File: src/rtl/music_pkg.sv
// Shared definitions for the music streamer: player state, step direction and
// default tempo constants used by the top level and by benches.
package music_pkg;

   typedef logic state_t;
   localparam state_t PAUSED  = 1'b0;
   localparam state_t PLAYING = 1'b1;

   typedef logic dir_t;
   localparam dir_t FWD = 1'b0;
   localparam dir_t REV = 1'b1;

   // Beat lengths in 33 MHz clock cycles.
   localparam int unsigned DEF_BEAT_INIT = 1320000;
   localparam int unsigned DEF_BEAT_STEP = 66000;
   localparam int unsigned DEF_BEAT_MIN  = 330000;
   localparam int unsigned DEF_BEAT_MAX  = 3300000;

endpackage

File: src/rtl/music_streamer_tempo_counter.sv
// Beat timer: holds the adjustable beat length, counts cycles within a beat
// while running, and flags the terminal cycle of each beat.
module tempo_counter
   import music_pkg::*;
#(
   parameter int unsigned BEAT_W    = 24,
   parameter int unsigned BEAT_INIT = DEF_BEAT_INIT,
   parameter int unsigned BEAT_STEP = DEF_BEAT_STEP,
   parameter int unsigned BEAT_MIN  = DEF_BEAT_MIN,
   parameter int unsigned BEAT_MAX  = DEF_BEAT_MAX
) (
   input  logic clk,
   input  logic rst,
   input  logic run,
   input  logic tempo_up,
   input  logic tempo_down,
   output logic beat_tick
);

   localparam logic [BEAT_W-1:0] LEN_INIT = BEAT_W'(BEAT_INIT);
   localparam logic [BEAT_W-1:0] LEN_STEP = BEAT_W'(BEAT_STEP);
   localparam logic [BEAT_W-1:0] LEN_MIN  = BEAT_W'(BEAT_MIN);
   localparam logic [BEAT_W-1:0] LEN_MAX  = BEAT_W'(BEAT_MAX);

   logic [BEAT_W-1:0] beat_len_q, beat_len_d;
   logic [BEAT_W-1:0] beat_cnt_q, beat_cnt_d;
   logic              terminal;

   // >= rather than == so a freshly shortened beat ends at once instead of wrapping.
   assign terminal  = run && (beat_cnt_q >= beat_len_q - BEAT_W'(1));
   assign beat_tick = terminal;

   always_comb begin
      beat_len_d = beat_len_q;
      if (tempo_up && !tempo_down) begin
         if (beat_len_q < LEN_MIN + LEN_STEP) beat_len_d = LEN_MIN;
         else                                 beat_len_d = beat_len_q - LEN_STEP;
      end else if (tempo_down && !tempo_up) begin
         if (beat_len_q > LEN_MAX - LEN_STEP) beat_len_d = LEN_MAX;
         else                                 beat_len_d = beat_len_q + LEN_STEP;
      end
   end

   always_comb begin
      beat_cnt_d = beat_cnt_q;
      if (terminal) beat_cnt_d = '0;
      else if (run) beat_cnt_d = beat_cnt_q + BEAT_W'(1);
   end

   always_ff @(posedge clk) begin
      if (rst) begin
         beat_len_q <= LEN_INIT;
         beat_cnt_q <= '0;
      end else begin
         beat_len_q <= beat_len_d;
         beat_cnt_q <= beat_cnt_d;
      end
   end

endmodule

File: src/rtl/music_streamer.sv
// Note sequencer feeding the piezo tone generator: steps through the note ROM
// one entry per beat and registers the period and enable for the generator.
module music_streamer
   import music_pkg::*;
#(
   parameter int unsigned ADDR_W    = 10,
   parameter int unsigned PERIOD_W  = 24,
   parameter int unsigned BEAT_W    = 24,
   parameter int unsigned BEAT_INIT = DEF_BEAT_INIT,
   parameter int unsigned BEAT_STEP = DEF_BEAT_STEP,
   parameter int unsigned BEAT_MIN  = DEF_BEAT_MIN,
   parameter int unsigned BEAT_MAX  = DEF_BEAT_MAX
) (
   input  logic                clk,
   input  logic                rst,
   input  logic                play_pause,
   input  logic                reverse,
   input  logic                tempo_up,
   input  logic                tempo_down,
   output logic [ADDR_W-1:0]   rom_addr,
   input  logic [PERIOD_W-1:0] rom_data,
   output logic [PERIOD_W-1:0] tone_period,
   output logic                tone_enable,
   output logic [1:0]          status
);

   state_t              state_q, state_d;
   dir_t                dir_q, dir_d;
   logic [ADDR_W-1:0]   addr_q, addr_d;
   logic [PERIOD_W-1:0] period_q;
   logic                enable_q;
   logic                beat_tick;

   tempo_counter #(
      .BEAT_W    (BEAT_W),
      .BEAT_INIT (BEAT_INIT),
      .BEAT_STEP (BEAT_STEP),
      .BEAT_MIN  (BEAT_MIN),
      .BEAT_MAX  (BEAT_MAX)
   ) u_tempo_counter (
      .clk        (clk),
      .rst        (rst),
      .run        (state_q == PLAYING),
      .tempo_up   (tempo_up),
      .tempo_down (tempo_down),
      .beat_tick  (beat_tick)
   );

   // The step taken on a terminal cycle uses the direction held before any
   // coincident reverse pulse; wrap-around falls out of the modulo arithmetic.
   always_comb begin
      state_d = state_q;
      if (play_pause) state_d = (state_q == PLAYING) ? PAUSED : PLAYING;
      dir_d = reverse ? ((dir_q == REV) ? FWD : REV) : dir_q;
      addr_d = addr_q;
      if (beat_tick) begin
         if (dir_q == REV) addr_d = addr_q - ADDR_W'(1);
         else              addr_d = addr_q + ADDR_W'(1);
      end
   end

   always_ff @(posedge clk) begin
      if (rst) begin
         state_q  <= PAUSED;
         dir_q    <= FWD;
         addr_q   <= '0;
         period_q <= '0;
         enable_q <= 1'b0;
      end else begin
         state_q  <= state_d;
         dir_q    <= dir_d;
         addr_q   <= addr_d;
         period_q <= rom_data;
         enable_q <= (state_q == PLAYING) && (rom_data != '0);
      end
   end

   assign rom_addr    = addr_q;
   assign tone_period = period_q;
   assign tone_enable = enable_q;
   assign status      = {dir_q == REV, state_q == PLAYING};

endmodule

File: config.mk
export PLATFORM = asap7
export DESIGN_NAME = music_streamer
export DESIGN_NICKNAME = d
export VERILOG_FILES = /design/src/rtl/music_pkg.sv /design/src/rtl/music_streamer_tempo_counter.sv /design/src/rtl/music_streamer.sv
export SDC_FILE = /design/constraint.sdc
export NUM_CORES = 1
export LEC_CHECK = 0
export ABC_AREA = 1
export BUFFER_PORTS_ARGS = -buffer_cell BUFx4_ASAP7_75t_R
export CORE_MARGIN = 2.5
export CORE_UTILIZATION = 46
export CORNER = TC
export DETAILED_ROUTE_END_ITERATION = 7
export PLACE_DENSITY = 0.64
export SLEW_MARGIN = 20
export SYNTH_ARGS = -nofsm -noshare
export SYNTH_HDL_FRONTEND = slang
export SYNTH_SLANG_ARGS = --single-unit
File: constraint.sdc
# times in ps, capacitances in fF
create_clock -name clk -period 710 [get_ports clk]
set_input_delay 35.5 -clock clk [delete_from_list [all_inputs] [get_ports clk]]
set_output_delay 35.5 -clock clk [all_outputs]
set_load 0.5 [all_outputs]
==> results.txt, run 1 <==
----------------------------------------------------
[Worst setup path]
  Type of the worst setup path ... register to register
  Max Fanout on Critical Path ... 11
  Kind of end point of the critical path ... register
  Type of element launching the critical path ... register
  Data arrival time of the worst path ... around 630 ps
  Data required time of the worst path ... between 700 and 800 ps

[Synthesis]
  Dominant cells by area after synthesis ... DFFHQNx1_ASAP7_75t_R 25%, NOR2x1_ASAP7_75t_R 8.3%, XOR2x2_ASAP7_75t_R 7.7%
  Commonest register cell after synthesis ... DFFHQNx1_ASAP7_75t_R
  Flop and latch count out of synthesis ... 81
  Largest area contributor in the synthesized netlist ... DFFHQNx1_ASAP7_75t_R
  Net Count, Synth ... 845
  Synthesized area divided by synthesized cell count ... about 0.12 um^2
  Synth warnings ... 1
  Portion of the post-synthesis area used by sequential elements ... 0.248
  Cell count after synthesis ... approximately 810
  Async S/R FF share, synth ... 0
  Share of Yosys cell area claimed by the top area cell type ... 0.248
  Post-synthesis instance area ... 95.4 um^2
  Unique masters post-synth ... 35

[Clock tree]
  # Post-CTS Setup Buffers ... 0
  Number of H-tree branching levels ... 3
  Clock Sinks ... 81
  Post-cts gate resize count ... 0
  Number of clock buffers inserted by TritonCTS ... 9
  Clock tree from TritonCTS ... built
  Clock transition at the register clock pins on the worst setup and hold paths after CTS ... about 27 ps
  Clock network latency to the later pin of the worst-skew pair ... 66 ps
  Deepest clock path buffer count ... 2
  Library cell used as clock root buffer ... BUFx4_ASAP7_75t_R

[Final layout]
  Count of antenna diodes in the layout ... 0
  Non-filler cells, final ... 995
  Count of nets after finishing ... 918
  Synth-to-layout area growth ... 11.1%
  Ratio of cells with drive above 1 in the final layout ... 0.292

[Outcome]
  Result of the run ... finished clean

[Timing]
  Unrepaired setup endpoints after global routing ... no
  Final count of hold timing violations ... 0
  Max-slew violations ... 0
  Worst Clk Skew ... around 5.8 ps
  Final setup violation count ... 0
  Time the worst path needs with I/O delays and setup ... between 500 and 600 ps
  Worst rel slew slack ... 0.361
  Post-route fraction of the period consumed by the critical path ... 0.807
  Slew at the pin closest to its max-slew limit ... between 200 and 250 ps
  Setup TNS ... 0 ps
  Maximum operating frequency ... around 1700 MHz

[Global routing]
  First-pass GRT wire length ... between 3 and 4 mm
  Number of global-route vias before repair ... around 6500
  Tot GR Track Use ... 0.0630
  GRT overflow ... 0
  Largest net degree at the start of global routing ... roughly 40

[Floorplan]
  Effective utilization at floorplan ... 0.473
  Die Height ... around 19 um
  Die extent in x ... about 19 um
  Site Rows ... 52
  Standard cell core area ... between 200 and 250 um^2
  Number of I/O pins ... 67
  Full die area ... 376 um^2

[Min path]
  Hold Path Class ... input port to register

[Placed design]
  Placed Cells incl. Taps ... 954
  Routability-driven placement congestion ratio ... roughly 0.57
  PortBufs ... 66
  Placed wire-length estimate after detailed placement ... roughly 1.6 mm

[Detailed routing]
  Iter 0 DRT Violations ... 159
  Vias per cell ... ~6.6
  Total Wirelength ... roughly 2.0 mm
  Count of antenna-violating nets left after detailed routing ... 0
  Vias post-DR ... ~6600
  First-pass DRT Iterations ... 4
  Routed length per placed instance ... around 2.0 um
  Drt drc ... 0

[Power]
  Leakage power ... between 90 and 100 nW
  Maximum vdd drop ... 1.09 mV
  Post-layout power ... 0.337 mW
  Pwr Density ... roughly 3200 nW/um^2

[Flow run]
  # Max-Cap Violations ... 0

----------------------------------------------------
[critical path, stage by stage (launching register included)]
cell	delay, ps
DFFHQNx1_ASAP7_75t_R	93
NAND2x1_ASAP7_75t_R	49
NOR2x2_ASAP7_75t_R	29
NAND2x2_ASAP7_75t_R	40
NOR2x2_ASAP7_75t_R	42
NAND2x2_ASAP7_75t_R	26
OAI21x1_ASAP7_75t_R	31
NAND2x2_ASAP7_75t_R	22
NOR2x1_ASAP7_75t_R	15
OAI21x1_ASAP7_75t_R	24
NOR2x2_ASAP7_75t_R	19
NAND2x1_ASAP7_75t_R	15
NOR2x1_ASAP7_75t_R	16
OAI21x1_ASAP7_75t_R	23
NAND2x2_ASAP7_75t_R	42
BUFx6f_ASAP7_75t_R	47
NOR2x1_ASAP7_75t_R	14
[Yosys cell counts, types with 15 or more instances]
master                  n
OA21x2_ASAP7_75t_R     19
NOR2x1_ASAP7_75t_R     91
INVx1_ASAP7_75t_R     120
XOR2x2_ASAP7_75t_R     46
DFFHQNx1_ASAP7_75t_R   81
NOR2x2_ASAP7_75t_R     23
AO21x1_ASAP7_75t_R     41
OR3x1_ASAP7_75t_R      15
OAI21x1_ASAP7_75t_R    53
AOI21x1_ASAP7_75t_R    59
NAND3x1_ASAP7_75t_R    20
BUFx2_ASAP7_75t_R      25
NAND2x1_ASAP7_75t_R    83
AND2x2_ASAP7_75t_R     49
AND3x1_ASAP7_75t_R     24
[power breakdown]
part / internal, mW / switching [mW] / leakage (nW) / total [mW]
registers: 0.141 / 0.0102 / 18.1 / 0.151
clock network: 0.0328 / 0.0484 / 1.83 / 0.0813
logic: 0.0468 / 0.0580 / 73.8 / 0.105
[logic make-up (layout without fill, tap and decap cells)]
group / Yosys count / after routing / synth area share
flip-flops: 81 / 81 / 0.248
AO/OA/AOI/OAI: 188 / 188 / 0.222
adder cells (fa/ha/maj): 1 / 1 / 0.00214
XOR/XNOR: 49 / 49 / 0.0824
AND/OR/NAND/NOR: 340 / 340 / 0.357
buffers and inverters: 155 / 232 / 0.0891
[metrics by stage]
stage | utilization | hold slack, ps | setup WS, ps | cell area [um^2]
after floorplan | - | 42.5 | 193 | 95.4
after global placement | 0.509 | 56.6 | 154 | 103
after detailed placement | 0.509 | 57.3 | 142 | 103
after CTS | 0.526 | 3.27 | 141 | 106
after global routing | 0.526 | 1.26 | 114 | 106
final | 0.526 | 6.96 | 137 | 106
[final cells by class]
cell class              instances  area, um^2
inverters                     121        5.39
well taps                     104        3.03
multi-input cells             578        63.3
fillers                      1072        95.7
repair buffers                 96        9.10
clock inverters                 4       0.335
flip-flops and latches         81        23.6
clock buffers                  11        1.20
[registers in the layout (all words and copies together) (netlist names)]
signal,flops
dir_q,1
rom_addr,10
state_q,1
tone_enable,1
tone_period,24
u_tempo_counter.beat_cnt_q,24
u_tempo_counter.beat_len_q,20
[placed cells by master (no fill, tap or decap), drive strengths merged]
master	instances
AOI221	6
AO32	3
OR4	8
NAND3	20
OAI21	53
AOI21	59
OR2	1
XOR2	46
AND5	2
AOI22	3
AND3	24
OA21	19
XNOR2	3
AOI211	1
OAI22	2
AND2	49
AO22	1
BUF	107
AO21	41
NAND2	90
OR3	15
FA	1
INV	125
OR5	2
NOR3	11
DFFHQN	81
NOR2	114
AND4	4
[per-layer routing]
| metal | vias up | track usage | wire length, um |
|---|---|---|---|
| M1 | 2752 | - | - |
| M5 | 0 | 0.0134 | 38 |
| M3 | 223 | 0.131 | 971 |
| M7 | - | 0 | 0 |
| M6 | 0 | 0 | 0 |
| M2 | 3595 | 0.143 | 841 |
| M4 | 23 | 0.0150 | 108 |
[final timing paths]
kind	slack [ps]	to	cells past startpoint	start
max	137	u_tempo_counter.beat_cnt_q[2]	16	u_tempo_counter.beat_len_q[9]
min	7	u_tempo_counter.beat_len_q[20]	4	tempo_up
max reg2reg	137	u_tempo_counter.beat_cnt_q[2]	16	u_tempo_counter.beat_len_q[9]
min reg2reg	57	rom_addr[8]	1	rom_addr[8]
[timing repair]
| item | CTS | global route |
|---|---|---|
| hold buffers | 26 | 0 |
| endpoints found under the hold margin | 26 | 0 |
| setup endpoints to repair | 0 | 0 |
Note: power is estimated with default switching activity, not from simulation.
==> inputs of run 2 (changes only) <==
Clock period 710 ps to 570 ps, I/O delays scaled along.
==> run 2 against run 1 <==
  * Wire length is 0.56% higher
  * Combinational power is 31% higher
  * Non-clock buffer count is 29 higher
  * Count of clock-buffer cells in the layout is 1 higher
  * Largest cell class unchanged
==> results.txt, run 2 (synthesized netlist as in run 1, its figures left out) <==
----------------------------------------------------
[Timing]
  Final setup violation count ... 0
  Slew at the pin closest to its max-slew limit ... ~130 ps
  Worst rel slew slack ... 0.582
  Time the worst path needs with I/O delays and setup ... 515 ps
  Worst Clk Skew ... 5.71 ps
  Setup TNS ... 0 ps
  Final critical-path setup slack ... roughly 55 ps
  Maximum operating frequency ... slightly below 2000 MHz
  Post-route fraction of the period consumed by the critical path ... 0.903
  Final count of hold timing violations ... 0
  Unrepaired setup endpoints after global routing ... no
  Max-slew violations ... 0

[Final layout]
  Ratio of cells with drive above 1 in the final layout ... 0.315
  Post-Layout Inst Area ... ~110 um^2
  Final Util ... 0.540
  Count of antenna diodes in the layout ... 0
  Most common cell after layout, fill and taps aside ... INVx1_ASAP7_75t_R
  Most frequent cells in the layout ... 120 x INVx1_ASAP7_75t_R, 91 x NOR2x1_ASAP7_75t_R, 83 x NAND2x1_ASAP7_75t_R, 81 x DFFHQNx1_ASAP7_75t_R, 75 x BUFx4_ASAP7_75t_R
  Synth-to-layout area growth ... 14.1%
  Count of nets after finishing ... 947

[Detailed routing]
  Count of antenna-violating nets left after detailed routing ... 0
  Wire length on M3 ... 963 um
  First-pass DRT Iterations ... 4
  Routed length per placed instance ... between 1.5 and 2 um
  M4 WL post-DR ... ~130 um
  Routed length on M2 ... around 850 um
  Total Wirelength ... slightly below 2 mm
  Vias post-DR ... 6675
  Drt drc ... 0
  Vias per cell ... roughly 6.5
  Iter 0 DRT Violations ... around 120

[Placed design]
  Routability-driven placement congestion ratio ... approximately 0.56
  Placed wire-length estimate after detailed placement ... between 1.5 and 2 mm
  Placement-stage worst setup slack ... ~58 ps
  Cell area reported after detailed placement ... between 100 and 150 um^2
  PortBufs ... 66

[Clock tree]
  Clock transition at the register clock pins on the worst setup and hold paths after CTS ... between 20 and 30 ps
  Clock network latency to the later pin of the worst-skew pair ... around 67 ps
  Number of clock buffers inserted by TritonCTS ... 9
  Number of H-tree branching levels ... 3
  # Post-CTS Setup Buffers ... 0
  Clock Sinks ... 81
  Clock tree from TritonCTS ... built
  Library cell used as clock root buffer ... BUFx4_ASAP7_75t_R
  Deepest clock path buffer count ... 2

[Worst setup path]
  Type of element launching the critical path ... register
  Max Fanout on Critical Path ... 10
  Data required time of the worst path ... between 600 and 700 ps
  Type of the worst setup path ... register to register
  Crit path top cell by count ... NAND2x2_ASAP7_75t_R
  Maximum single-stage delay on the critical path ... a little over 80 ps
  Data arrival time of the worst path ... 568 ps
  Critical path cell sequence ... NAND2x2, NOR2x2, NAND2x2, NOR2x2, NAND2x2, OAI21x1, NAND2x2, NOR2x1, OAI21x1, NOR2x2, NAND2x1, NOR2x1, OAI21x1, NAND2x2, BUFx6f, NOR2x1
  Slowest-stage cell, CP ... DFFHQNx1_ASAP7_75t_R
  Kind of end point of the critical path ... register

[Global routing]
  Tot GR Track Use ... 0.0626
  Largest net degree at the start of global routing ... 40
  First-pass GRT wire length ... roughly 3.2 mm
  Number of global-route vias before repair ... 6414
  GRT overflow ... 0

[Power]
  Post-layout power ... about 0.44 mW
  Maximum vdd drop ... between 1.5 and 2 mV
  Pwr Density ... 4060 nW/um^2
  Leakage power ... slightly below 100 nW

[Floorplan]
  Standard cell core area ... ~200 um^2
  Site Rows ... 52
  Full die area ... between 300 and 400 um^2
  Die extent in x ... 19.4 um
  Die Height ... between 15 and 20 um
  Number of I/O pins ... 67
  Effective utilization at floorplan ... 0.473

[Min path]
  Hold Path Class ... input port to register

[Flow run]
  # Max-Cap Violations ... 0

[Outcome]
  Result of the run ... finished clean

----------------------------------------------------
run 2: final cells by class:
class                   instances  area [um^2]
clock buffers                  12         1.55
clock inverters                 4        0.598
fillers                      1025         92.8
inverters                     121         5.39
multi-input cells             578         63.3
flip-flops and latches         81         23.6
well taps                     104         3.03
repair buffers                125         11.4
run 2: layer usage:
layer / global-route usage / part of all wire / up-vias
M1: - / - / 2811
M2: 0.148 / 0.43 / 3608
M3: 0.126 / 0.49 / 232
M4: 0.0165 / 0.068 / 24
M5: 0.0114 / 0.014 / 0
M6: 0 / 0 / 0
M7: 0 / 0 / -
run 2: stage by stage:
step	instances	hold WS [ps]
detailed placement	964	57.1
global placement	964	56.7
global route	1025	0.272
finish	1025	6.02
CTS	1008	1.98
floorplan	814	35.5
run 2: worst paths after layout:
kind / from / end / slack, ps / cells after the start
min: rom_data[22] / tone_period[22] / 6 / 3
max reg2reg: u_tempo_counter.beat_len_q[7] / u_tempo_counter.beat_cnt_q[3] / 55 / 16
max: u_tempo_counter.beat_len_q[7] / u_tempo_counter.beat_cnt_q[3] / 55 / 16
min reg2reg: rom_addr[8] / rom_addr[8] / 57 / 1
run 2: where the power goes:
| part | switching [mW] | total, mW | internal (mW) |
|---|---|---|---|
| registers | 0.0103 | 0.185 | 0.175 |
| logic | 0.0760 | 0.138 | 0.0621 |
| clock network | 0.0632 | 0.118 | 0.0549 |
run 2: worst max-delay path, delay by kind of cell, from the launching register on:
kind / cells / cell delay [ps]
AO/OA/AOI/OAI: 3 / 77
AND/OR/NAND/NOR: 12 / 293
buffers and inverters: 1 / 39
flip-flops: 1 / 82
run 2: repair_timing:
| action | CTS | global route |
|---|---|---|
| hold buffers | 28 | 17 |
| endpoints found under the hold margin | 28 | 17 |
| resized for setup | 0 | 0 |
